$ cat config.mk
export PLATFORM = asap7
export DESIGN_NAME = traceback_unit
export DESIGN_NICKNAME = d
export VERILOG_FILES = /design/src/rtl/traceback_unit.sv
export SDC_FILE = /design/constraint.sdc
export NUM_CORES = 1
export LEC_CHECK = 0
export ABC_AREA = 1
export BUFFER_PORTS_ARGS = -buffer_cell BUFx4_ASAP7_75t_R
export CAP_MARGIN = 20
export CORE_UTILIZATION = 40
export CORNER = TC
export CTS_BUF_LIST = BUFx4_ASAP7_75t_R BUFx8_ASAP7_75t_R
export DETAILED_ROUTE_END_ITERATION = 8
export PLACE_DENSITY = 0.68
export SLEW_MARGIN = 10
export SYNTH_ARGS = -nofsm -noshare
export SYNTH_HDL_FRONTEND = slang
export SYNTH_SLANG_ARGS = --single-unit
$ cat constraint.sdc
# times in ps, capacitances in fF
create_clock -name clk -period 260 [get_ports clk]
set_input_delay 13 -clock clk [delete_from_list [all_inputs] [get_ports clk]]
set_output_delay 13 -clock clk [all_outputs]
set_load 1 [all_outputs]
$ cat src/rtl/traceback_unit.sv
// Traceback walker for the affine-gap local aligner. It reads the direction RAM
// from the best-score cell back to the local zero and streams M/I/D operations.
module traceback_unit #(
  parameter int ADDR_W    = 10,
  parameter int DIR_W     = 5,
  parameter int MAX_STEPS = 2048
) (
  input  logic                  clk,
  input  logic                  reset_i,
  input  logic                  start_i,
  input  logic [ADDR_W-1:0]     max_row_i,
  input  logic [ADDR_W-1:0]     max_col_i,
  output logic                  dir_rd_en_o,
  output logic [2*ADDR_W-1:0]   dir_rd_addr_o,
  input  logic [DIR_W-1:0]      dir_rd_data_i,
  output logic                  op_valid_o,
  output logic [1:0]            op_o,
  input  logic                  op_ready_i,
  output logic                  busy_o,
  output logic                  done_o,
  output logic                  err_o,
  output logic [ADDR_W-1:0]     start_row_o,
  output logic [ADDR_W-1:0]     start_col_o,
  output logic [2:0]            dbg_state_o
);

  localparam int STEP_W = $clog2(MAX_STEPS + 1);
  localparam logic [STEP_W-1:0] MAX_S = STEP_W'(MAX_STEPS);

  localparam logic [1:0] OP_M = 2'b00;
  localparam logic [1:0] OP_I = 2'b01;
  localparam logic [1:0] OP_D = 2'b10;

  typedef enum logic [2:0] {
    S_IDLE  = 3'd0,
    S_ISSUE = 3'd1,
    S_LATCH = 3'd2,
    S_EMIT  = 3'd3,
    S_DONE  = 3'd4
  } state_t;

  typedef enum logic [2:0] {
    G_H  = 3'd0,
    G_F  = 3'd1,
    G_FH = 3'd2,
    G_E  = 3'd3,
    G_EH = 3'd4
  } gap_t;

  state_t              state_q, state_d;
  gap_t                gap_q, gap_d;
  logic [ADDR_W-1:0]   row_q, row_d, col_q, col_d;
  logic [ADDR_W-1:0]   srow_q, srow_d, scol_q, scol_d;
  logic [1:0]          op_q, op_d;
  logic                last_q, last_d;
  logic                err_q, err_d;
  logic [STEP_W-1:0]   steps_q, steps_d;

  logic                is_diag, is_f, is_e, cont;
  logic [1:0]          dec_op;
  gap_t                dec_gap;
  logic                dec_zero;
  logic                mv_row, mv_col, hit_edge;
  logic [ADDR_W-1:0]   nrow, ncol;
  logic [STEP_W-1:0]   steps_inc;

  // Decode the word in the current gap state; a gap that does not continue
  // closes here and the same word is re-decoded as an H-state word.
  always_comb begin
    is_diag  = dir_rd_data_i[4];
    is_f     = (dir_rd_data_i == 5'b00111) || (dir_rd_data_i == 5'b01111);
    is_e     = (dir_rd_data_i == 5'b00011) || (dir_rd_data_i == 5'b01011);
    cont     = 1'b0;
    dec_op   = OP_M;
    dec_gap  = G_H;
    dec_zero = 1'b0;
    case (gap_q)
      G_F:     cont = (is_diag && dir_rd_data_i[3]) || is_f;
      G_FH:    cont = (is_diag && dir_rd_data_i[1]) || is_f;
      G_E:     cont = (is_diag && dir_rd_data_i[2]) || is_e;
      G_EH:    cont = (is_diag && dir_rd_data_i[0]) || is_e;
      default: cont = 1'b0;
    endcase
    if (cont) begin
      dec_gap = gap_q;
      dec_op  = ((gap_q == G_F) || (gap_q == G_FH)) ? OP_I : OP_D;
    end else if (is_diag) begin
      dec_op  = OP_M;
      dec_gap = G_H;
    end else if (is_f) begin
      dec_op  = OP_I;
      dec_gap = dir_rd_data_i[3] ? G_FH : G_F;
    end else if (is_e) begin
      dec_op  = OP_D;
      dec_gap = dir_rd_data_i[3] ? G_EH : G_E;
    end else begin
      dec_zero = 1'b1;
    end
  end

  // Moves saturate at 0; hitting the edge ends the walk after this op.
  always_comb begin
    mv_row   = (dec_op != OP_D);
    mv_col   = (dec_op != OP_I);
    hit_edge = (mv_row && (row_q == '0)) || (mv_col && (col_q == '0));
    nrow     = (mv_row && (row_q != '0)) ? row_q - 1'b1 : row_q;
    ncol     = (mv_col && (col_q != '0)) ? col_q - 1'b1 : col_q;
  end

  assign steps_inc = steps_q + 1'b1;

  always_comb begin
    state_d = state_q;
    gap_d   = gap_q;
    row_d   = row_q;
    col_d   = col_q;
    srow_d  = srow_q;
    scol_d  = scol_q;
    op_d    = op_q;
    last_d  = last_q;
    err_d   = err_q;
    steps_d = steps_q;
    case (state_q)
      S_IDLE: begin
        if (start_i) begin
          state_d = S_ISSUE;
          row_d   = max_row_i;
          col_d   = max_col_i;
          gap_d   = G_H;
          steps_d = '0;
          err_d   = 1'b0;
          last_d  = 1'b0;
        end
      end
      S_ISSUE: state_d = S_LATCH;
      S_LATCH: begin
        srow_d = row_q;
        scol_d = col_q;
        gap_d  = dec_gap;
        if (dec_zero) begin
          state_d = S_DONE;
        end else begin
          op_d    = dec_op;
          row_d   = nrow;
          col_d   = ncol;
          last_d  = hit_edge;
          state_d = S_EMIT;
        end
      end
      S_EMIT: begin
        if (op_ready_i) begin
          steps_d = steps_inc;
          if (steps_inc >= MAX_S) begin
            err_d   = 1'b1;
            state_d = S_DONE;
          end else if (last_q) begin
            state_d = S_DONE;
          end else begin
            state_d = S_ISSUE;
          end
        end
      end
      S_DONE:  state_d = S_IDLE;
      default: state_d = S_IDLE;
    endcase
  end

  always_ff @(posedge clk or negedge reset_i) begin
    if (!reset_i) begin
      state_q <= S_IDLE;
      gap_q   <= G_H;
      row_q   <= '0;
      col_q   <= '0;
      srow_q  <= '0;
      scol_q  <= '0;
      op_q    <= 2'b00;
      last_q  <= 1'b0;
      err_q   <= 1'b0;
      steps_q <= '0;
    end else begin
      state_q <= state_d;
      gap_q   <= gap_d;
      row_q   <= row_d;
      col_q   <= col_d;
      srow_q  <= srow_d;
      scol_q  <= scol_d;
      op_q    <= op_d;
      last_q  <= last_d;
      err_q   <= err_d;
      steps_q <= steps_d;
    end
  end

  // Stream handshake: op_o is held while op_valid_o && !op_ready_i; an op
  // transfers on a rising edge where both op_valid_o and op_ready_i are high.
  assign dir_rd_en_o   = (state_q == S_ISSUE);
  assign dir_rd_addr_o = {row_q, col_q};
  assign op_valid_o    = (state_q == S_EMIT);
  assign op_o          = op_q;
  assign busy_o        = (state_q == S_ISSUE) || (state_q == S_LATCH) || (state_q == S_EMIT);
  assign done_o        = (state_q == S_DONE);
  assign err_o         = err_q;
  assign start_row_o   = srow_q;
  assign start_col_o   = scol_q;
  assign dbg_state_o   = state_q;

endmodule

==> results of run 1 <==
what timing repair did:
| action | 4_1_cts | 5_1_grt |
|---|---|---|
| pin swaps | 10 | 13 |
| hold buffers | 26 | 1 |
| resized for setup | 7 | 17 |
| hold endpoints to repair | 84 | 1 |
| cloned | 0 | 0 |
| setup endpoints to repair | 33 | 48 |
| setup buffers | 7 | 9 |
synthesized netlist by cell type (2+ instances only):
| cell | number | area share, % |
|---|---|---|
| NOR3x1 | 7 | 1.8 |
| NAND2x2 | 4 | 0.96 |
| AND2x2 | 12 | 1.7 |
| AND3x1 | 10 | 1.4 |
| AOI21x1 | 37 | 7.1 |
| OA21x2 | 15 | 2.5 |
| INVx1 | 65 | 4.7 |
| NAND3x1 | 3 | 0.79 |
| NAND2x1 | 22 | 3.2 |
| BUFx12f | 2 | 0.86 |
| NOR2x2 | 41 | 9.8 |
| NOR2x1 | 39 | 5.6 |
| AOI211x1 | 2 | 0.58 |
| OR2x2 | 2 | 0.29 |
| BUFx3 | 3 | 0.43 |
| OAI21x1 | 20 | 3.8 |
| AO21x1 | 47 | 6.8 |
| NOR3x2 | 2 | 0.96 |
| AND4x1 | 4 | 0.67 |
| DFFASRHQNx1 | 62 | 39 |
| XOR2x2 | 2 | 0.53 |
| INVx2 | 8 | 0.77 |
| INVx3 | 4 | 0.48 |
| OA22x2 | 2 | 0.48 |
| OR3x1 | 6 | 0.86 |
| BUFx2 | 8 | 0.96 |
| NAND3x2 | 4 | 1.9 |
| OAI22x1 | 2 | 0.48 |
cell families (layout without fill, tap and decap cells):
| group | after synthesis | count (layout) |
|---|---|---|
| and+or+nand+nor | 156 | 156 |
| DFF | 62 | 62 |
| xor gates and xnor gates | 2 | 2 |
| buffers and inverters | 90 | 282 |
| other | 1 | 62 |
| AOI/OAI and AO/OA | 128 | 128 |
per-stage QoR:
step	cell area [sq um]	hold slack, ps	power (mW)
floorplan	63.6	-8.16	1.44
global placement	79.7	49.5	1.84
detailed placement	79.7	49.1	1.85
CTS	84.0	0.0500	2.09
global route	85.2	0.126	2.19
finish	85.2	2.65	2.10
state kept, by name (all words and copies together) (netlist names):
name / flops
steps_q: 12
col_q: 10
row_q: 10
start_col_o: 10
start_row_o: 10
dbg_state_o: 3
gap_q: 3
op_o: 2
err_o: 1
last_q: 1
final timing paths:
check | endpoint | cells after the start | slack, ps
max | col_q[2]$_DFFE_PN0P_ | 8 | -19
min | dbg_state_o[2]$_DFFE_PN0P_ | 4 | 3
max reg2reg | col_q[2]$_DFFE_PN0P_ | 8 | -19
min reg2reg | start_col_o[0]$_DFFE_PN0P_ | 1 | 58
max in group asynchronous | start_row_o[1]$_DFFE_PN0P_ | 5 | 144
min in group asynchronous | col_q[9]$_DFFE_PN0P_ | 4 | 6
cells in the final DEF (no fill, tap or decap), types with 3 or more instances in the layout:
master       synthesis  routed
NOR2x1              39      36
AND3x1              10       9
NOR3x1               7       7
INVx1               65      58
NOR2x2              41      44
INVx2                8      14
AND4x1               4       3
BUFx6f               0      15
OR3x1                6       6
INVx3                4       8
BUFx3                3      68
BUFx4                0      85
TIEHIx1              1      62
NAND3x1              3       3
NAND3x2              4       4
OA21x2              15      15
AOI21x1             37      37
AO21x1              47      47
BUFx2                8      27
OAI21x1             20      20
AND2x2              12      11
NAND2x1             22      21
DFFASRHQNx1         62      62
NAND2x2              4       5
worst max-delay path: stages (launching register included):
cell and delay (ps):
DFFASRHQNx1 74, AND2x2 34, OR3x1 32, OAI21x1 26
AOI21x1 16, OAI21x1 21, BUFx6f 30, NOR2x2 15
NOR2x2 9
layout make-up:
type / instances / area (sq um)
clock buffers: 12 / 1.37
clock inverters: 4 / 0.248
fillers: 775 / 63.7
inverters: 77 / 3.78
multi-input cells: 286 / 32.6
flip-flops and latches: 62 / 23.5
well taps: 90 / 2.62
tie cells: 62 / 2.71
repair buffers: 189 / 18.4
where the power goes:
part           switching [mW]  internal, mW  leakage, nW  total, mW
clock                   0.106        0.0986         1.90      0.204
combinational           0.713         0.673         56.9       1.39
sequential             0.0912         0.422         10.5      0.513
total                   0.910          1.19         69.2       2.10
routing by layer:
layer / part of all wire (%) / track usage (%) / vias up
M2: 38 / 16.9 / 2585
M5: 3.0 / 2.21 / 0
M1: - / - / 1833
M3: 51 / 16.3 / 202
M6: 0 / 0 / 0
M7: 0 / 0 / -
M4: 7.7 / 2.98 / 47
==> flow_summary.yaml, run 1 <==
route:
  wl_per_cell_um: 1.64
  drc: 0
  viasPerCell: 5.97
  wirelength_um: 1280
  wl_m3_um: 655
  vias: 4667
  drt_iter0_markers: 51
  antenna_left: 0
  route.m4.wl_um: 99
  first_pass_iters: 2
  m2Wirelength_um: 489
critical_path:
  worst_setup_path_start_kind: "register"
  startpoint: "gap_q[0]$_DFFE_PN0P_"
  crit_path_max_fanout: 6
  worst-endpoint-required_ps: 306
  end_kind: "register"
  rr_startpoint: "gap_q[0]$_DFFE_PN0P_"
  worstPathArrival_ps: 325
  path_class: "reg -> reg"
layout:
  layoutNonFillerInstCount: 782
  insertedDiodeCount: 0
  drive_gt1_share_pct: 45.7
  postLayoutCoreUtil_pct: 57.2
  area_delta_synth_final_pct: 40.4
  final_net_count: 716
clocking:
  cts_buffer_depth: 2
  cts_tree: "built"
  clk_latency_ps: 63
  path_clk_slew_ps: 22
  root_buffer: "BUFx4"
  htree_num_levels: 3
  cts_sinks: 62
  cts_buffers: 9
sta:
  fmax_mhz: 3580
  rsz0062_at_grt: "yes"
  finalWorstSetupSlack_ps: -19.3
  finalSetupTns_ps: -372
  worst_slew_pin_slew_ps: 163
  hold_violations: 0
  final_max_slew_viol_count: 0
  slew_headroom_pct: 49.1
  skew_ps: 3.48
  fin_crit_sh_pct: 107
  setup_violations: 31
  min_period_ps: 279
yosys:
  syn_inst: 439
  yosys.area_share.simple_pct: 30.1
  syn_avg_cell_area_sq_um: 0.138
  yosysSeqAreaShare_pct: 38.7
  synth_fa_ha_area_share_pct: 0
  synth-seq-cells: 62
  yosysWarnings: 1
  syn_area_sq_um: 60.7
  ys_types: 32
  synth_comb_area_leader: "simple AND/OR/NAND/NOR gates"
  yosys.area_share.xor_xnor_pct: 0.528
  synth_compound_area_share_pct: 22.4
  ys.flop_type: "DFFASRHQNx1"
  synthArstFlopShare_pct: 100
die:
  dieWidth_um: 14.3
  placementRows: 45
  die_h_um: 14.3
  boundaryPins: 79
  die_area_sq_um: 205
  core_area_sq_um: 149
  initial_core_util_pct: 40.8
global_route:
  grt_pass1_vias: 4632
  overflow: 0
  grt_pass1_wl_um: 2140
  grt_max_degree: 44
  grt_usage_pct: 7.90
place:
  portBuffers: 78
  place_ws_ps: -21.6
  routabilityCongestion: 0.541
  hpwl_um: 948
  post-place-cells: 725
power:
  leakage_nw: 69.2
  vdd_drop_max_uv: 6730
  power_density_nw_per_um2: 24700
run_status:
  violations: "setup timing"
  outcome: "complete, but fails checks"
min_path:
  hp-class: "in -> reg"
  hp-start: "dir_rd_data_i[4]"
run:
  max_cap_violations: 0
No activity file was read; power rests on OpenSTA's default activity.
==> run 2: changes to the inputs <==
--- a/config.mk
+++ b/config.mk
@@ -11,8 +11,10 @@
 export CORE_UTILIZATION = 40
 export CORNER = TC
 export CTS_BUF_LIST = BUFx4_ASAP7_75t_R BUFx8_ASAP7_75t_R
+export CTS_CLUSTER_DIAMETER = 15
 export DETAILED_ROUTE_END_ITERATION = 8
-export PLACE_DENSITY = 0.68
+export PLACE_DENSITY = 0.66
+export REMOVE_ABC_BUFFERS = 1
 export SLEW_MARGIN = 10
 export SYNTH_ARGS = -nofsm -noshare
 export SYNTH_HDL_FRONTEND = slang
==> constraint.sdc (replaced) <==
# times in ps, capacitances in fF
create_clock -name clk -period 340 [get_ports clk]
set_input_delay 17 -clock clk [delete_from_list [all_inputs] [get_ports clk]]
set_output_delay 17 -clock clk [all_outputs]
set_load 1 [all_outputs]
==> run 2 against run 1 <==
Effect of this change: the run now ends clean; clock power shrank 23%; critical path depth grew 1; core utilization shrank 5.7 points; die area is the same; non-clock buffer count shrank 81; hold slack gained 1.7 ps; via count shrank 7.5%; clock-buffer cell count shrank 1; fmax shrank 11%; combinational power shrank 36%.
==> flow_summary.yaml, run 2 (synthesis results as in run 1) <==
sta:
  hold_violations: 0
  setup_violations: 0
  slew_headroom_pct: 51.5
  min_period_ps: 315
  finalWorstSetupSlack_ps: 24.8
  rsz0062_at_grt: "no"
  final_max_slew_viol_count: 0
  skew_ps: 4.37
  finalSetupTns_ps: 0
  worst_slew_pin_slew_ps: 155
  fin_crit_sh_pct: 92.7
  fmax_mhz: 3170
power:
  leakage_nw: 53.8
  p_total_mw: 1.46
  vdd_drop_max_uv: 4680
  power_density_nw_per_um2: 19000
global_route:
  grt_max_degree: 56
  overflow: 0
  grt_pass1_vias: 4144
  grt_pass1_wl_um: 1990
  m3_usage_pct: 15.1
  m4_usage_pct: 2.68
  m2_usage_pct: 16.2
  grt_usage_pct: 7.49
  grt_busiest_layer: "M2"
clocking:
  path_clk_slew_ps: 22
  clk_latency_ps: 63
  postCtsResizedCells: 0
  cts_setup_buffers: 0
  cts_tree: "built"
  root_buffer: "BUFx4"
  cts_buffers: 9
  ctsHoldBuffers: 8
  cts_sinks: 62
  cts_buffer_depth: 2
  htree_num_levels: 3
run:
  max_cap_violations: 0
layout:
  largest-register: "steps_q"
  drive_gt1_share_pct: 36.3
  insertedDiodeCount: 0
  final_common_cell: "BUFx4"
  layout_common_cells: "BUFx4 (87), INVx1 (65), DFFASRHQNx1 (62), TIEHIx1 (62), AO21x1 (47)"
  final_net_count: 635
  postLayoutCoreUtil_pct: 51.5
  area_delta_synth_final_pct: 26.4
  largest_register_ffs: 12
critical_path:
  reg2reg_slack_ps: 25
  worst_setup_path_start_kind: "register"
  path_class: "reg -> reg"
  worst-endpoint-required_ps: 396
  worstPathArrival_ps: 371
  crit_path_max_fanout: 5
  end_kind: "register"
die:
  boundaryPins: 79
  die_area_sq_um: 205
  dieWidth_um: 14.3
  core_area_sq_um: 149
  placementRows: 45
  die_h_um: 14.3
  initial_core_util_pct: 40.8
route:
  viasPerCell: 6.16
  drt_iter0_markers: 95
  drc: 0
  vias: 4319
  antenna_left: 0
  wirelength_um: 1210
  wl_per_cell_um: 1.72
  first_pass_iters: 3
place:
  place_ws_ps: 28.5
  hpwl_um: 901
  routabilityCongestion: 0.542
  portBuffers: 78
run_status:
  outcome: "finished clean"
min_path:
  hp-class: "in -> reg"
==> run 2: cell types whose count changed in the layout (fill, tap and decap cells not counted), moves of 2 or more <==
cell    previous run  this run
BUFx10             2         0
BUFx2             27        21
BUFx3             68         6
BUFx4             85        87
BUFx4f             2         0
BUFx6f            15         3
INVx1             58        65
INVx2             14         8
NOR2x1            36        39
NOR2x2            44        41
==> run 2: metrics by stage <==
step	hold slack [ps]	std cells	instance area, sq um
after floorplan	-4.16	487	62.0
after global placement	53.7	664	73.6
after detailed placement	52.3	664	73.6
after CTS	0.365	688	75.8
after global routing	0.108	701	76.7
final	4.36	701	76.7
==> run 2: final timing paths <==
kind / endpoint / from / depth (start not counted)
min reg2reg: start_col_o[0]$_DFFE_PN0P_ / start_col_o[0]$_DFFE_PN0P_ / 1
max: col_q[6]$_DFFE_PN0P_ / col_q[0]$_DFFE_PN0P_ / 9
max reg2reg: col_q[6]$_DFFE_PN0P_ / col_q[0]$_DFFE_PN0P_ / 9
min: col_q[6]$_DFFE_PN0P_ / max_col_i[6] / 4
max in group asynchronous: dbg_state_o[1]$_DFFE_PN0P_ / reset_i / 4
min in group asynchronous: row_q[8]$_DFFE_PN0P_ / reset_i / 3
==> run 2: metal layers <==
| metal | up-vias | wire length, um |
|---|---|---|
| M1 | 1672 | - |
| M2 | 2414 | 455 |
| M3 | 183 | 623 |
| M4 | 50 | 88 |
| M5 | 0 | 41 |
| M6 | 0 | 0 |
| M7 | - | 0 |
==> run 2: report_power, final <==
group	switching, mW	total, mW	internal [mW]
logic	0.487	0.885	0.398
registers	0.0904	0.413	0.323
clock network	0.0841	0.158	0.0735
total	0.662	1.46	0.794
==> run 2: cell type report <==
class                   count  area [sq um]
well taps                  90          2.62
clock inverters             5         0.394
inverters                  77          3.60
clock buffers              11          1.27
repair buffers            108          10.5
tie cells                  62          2.71
multi-input cells         286          32.2
fillers                   780          72.2
flip-flops and latches     62          23.5
==> run 2: worst max-delay path, cell delays in order, from the launching register on <==
cell and delay [ps]:
DFFASRHQNx1 88, NAND2x2 32, NOR3x1 28, NAND3x1 34, NOR3x1 27, AOI21x1 19
OAI21x1 14, BUFx3 36, NOR2x2 16, NOR2x2 10
==> run 3: changes to the inputs <==
--- a/config.mk
+++ b/config.mk
@@ -6,14 +6,13 @@
 export NUM_CORES = 1
 export LEC_CHECK = 0
 export ABC_AREA = 1
-export BUFFER_PORTS_ARGS = -buffer_cell BUFx4_ASAP7_75t_R
 export CAP_MARGIN = 20
 export CORE_UTILIZATION = 40
 export CORNER = TC
-export CTS_BUF_LIST = BUFx4_ASAP7_75t_R BUFx8_ASAP7_75t_R
 export CTS_CLUSTER_DIAMETER = 15
 export DETAILED_ROUTE_END_ITERATION = 8
-export PLACE_DENSITY = 0.66
+export DONT_BUFFER_PORTS = 1
+export PLACE_DENSITY = 0.61
 export REMOVE_ABC_BUFFERS = 1
 export SLEW_MARGIN = 10
 export SYNTH_ARGS = -nofsm -noshare
==> run 3 against run 2 <==
Effect of this change: clock-buffer cell count rose by 4; final area fell by 6.9%; worst setup slack got worse by 8.9 ps; hold slack improved by 0.33 ps; core utilization fell by 3.6 points; flip-flop and latch count did not move; clock power rose by 3%; final cell count fell by 6.7%; routed wire length fell by 1.7%.
==> flow_summary.yaml, run 3 (synthesis results as in run 1) <==
die:
  die_area_sq_um: 205
  initial_core_util_pct: 40.8
  die_h_um: 14.3
  boundaryPins: 79
  placementRows: 45
  core_area_sq_um: 149
  dieWidth_um: 14.3
route:
  first_pass_iters: 4
  wl_per_cell_um: 1.82
  viasPerCell: 6.43
  antenna_left: 0
  vias: 4207
  wirelength_um: 1190
  drt_iter0_markers: 71
  drc: 0
global_route:
  grt_pass1_vias: 4089
  overflow: 0
  grt_pass1_wl_um: 1960
  grt_usage_pct: 7.38
  grt_max_degree: 63
clocking:
  cts_tree: "built"
  clk_latency_ps: 63
  cts_sinks: 62
  cts_buffers: 9
  root_buffer: "BUFx4"
  cts_buffer_depth: 2
  htree_num_levels: 3
  path_clk_slew_ps: 22
sta:
  hold_violations: 0
  fmax_mhz: 3090
  fin_crit_sh_pct: 95.3
  finalWorstSetupSlack_ps: 15.9
  finalSetupTns_ps: 0
  setup_violations: 0
  slew_headroom_pct: 67.0
  min_period_ps: 324
  skew_ps: 4.61
  rsz0062_at_grt: "no"
  worst_slew_pin_slew_ps: 106
  final_max_slew_viol_count: 0
critical_path:
  crit_path_max_fanout: 10
  end_kind: "register"
  worstPathArrival_ps: 379
  worst-endpoint-required_ps: 395
  path_class: "reg -> reg"
  worst_setup_path_start_kind: "register"
  reg2reg_slack_ps: 16
power:
  vdd_drop_max_uv: 4160
  p_total_mw: 1.35
  power_density_nw_per_um2: 18900
  leakage_nw: 46.8
layout:
  layout_common_cells: "INVx1 (65), DFFASRHQNx1 (62), TIEHIx1 (62)"
  multi_input_area_sq_um: 32.2
  largest_register_ffs: 12
  fillers: 768
  fin_area_sq_um: 71.5
  ff_latch_area_sq_um: 23.5
  postLayoutCoreUtil_pct: 48.0
  drive_gt1_share_pct: 31.0
  area_delta_synth_final_pct: 17.7
  final_common_cell: "INVx1"
  largest-register: "steps_q"
  insertedDiodeCount: 0
  final_net_count: 589
place:
  hpwl_um: 843
  portBuffers: 0
  placed_area_sq_um: 65.5
  routabilityCongestion: 0.532
  place_ws_ps: 21.0
min_path:
  hp-class: "in -> reg"
run_status:
  outcome: "finished clean"
run:
  max_cap_violations: 0
[run 3: critical path: stages (launching register included)]
cell and delay [ps]:
DFFASRHQNx1 87, NAND2x2 32, NOR3x1 26, NAND3x1 33, NOR3x1 26, AOI21x1 20, OAI21x1 11, BUFx3 44
NOR2x2 21, NOR2x2 11
[run 3: area by class of cell]
class	instances	area share (%)
Timing Repair Buffer	62	7.18
Inverter	77	5.04
Tie cell	62	3.80
Sequential cell	62	32.9
Clock buffer	15	2.37
Tap cell	90	3.67
Multi-Input combinational cell	286	45.1
[run 3: per-stage QoR]
step	instances	hold WS, ps
3_3_place_gp	584	-1.96
2_1_floorplan	487	-4.16
4_1_cts	653	2.01
3_5_place_dp	584	-2.28
6_report	654	4.68
5_1_grt	654	0.212
[run 3: final timing paths]
kind,startpoint,to,cells past startpoint
min in group asynchronous,reset_i,gap_q[0]$_DFFE_PN0P_,4
min,dir_rd_data_i[3],gap_q[1]$_DFFE_PN0P_,5
max reg2reg,col_q[0]$_DFFE_PN0P_,col_q[5]$_DFFE_PN0P_,9
max,col_q[0]$_DFFE_PN0P_,col_q[5]$_DFFE_PN0P_,9
max in group asynchronous,reset_i,start_row_o[0]$_DFFE_PN0P_,4
min reg2reg,err_o$_DFFE_PN0P_,err_o$_DFFE_PN0P_,1
[run 3: per-layer routing]
metal | up-vias | wire (um) | part of all wire (%) | track usage (%)
M2 | 2364 | 447 | 38 | 15.1
M4 | 53 | 109 | 9.2 | 3.52
M1 | 1580 | - | - | -
M5 | 0 | 49 | 4.1 | 2.51
M6 | 0 | 0 | 0 | 0
M3 | 210 | 582 | 49 | 14.9
M7 | - | 0 | 0 | 0
[run 3: timing repair]
action / CTS / global route
setup buffers: 0 / 1
setup endpoints to repair: 0 / 2
endpoints found under the hold margin: 93 / 0
hold buffers: 54 / 0
[run 3: power by group]
part           internal [mW]  switching (mW)  total [mW]  leakage (nW)
Combinational          0.303           0.474       0.777          34.3
Clock                 0.0877          0.0755       0.163          2.06
Sequential             0.323          0.0903       0.413          10.5
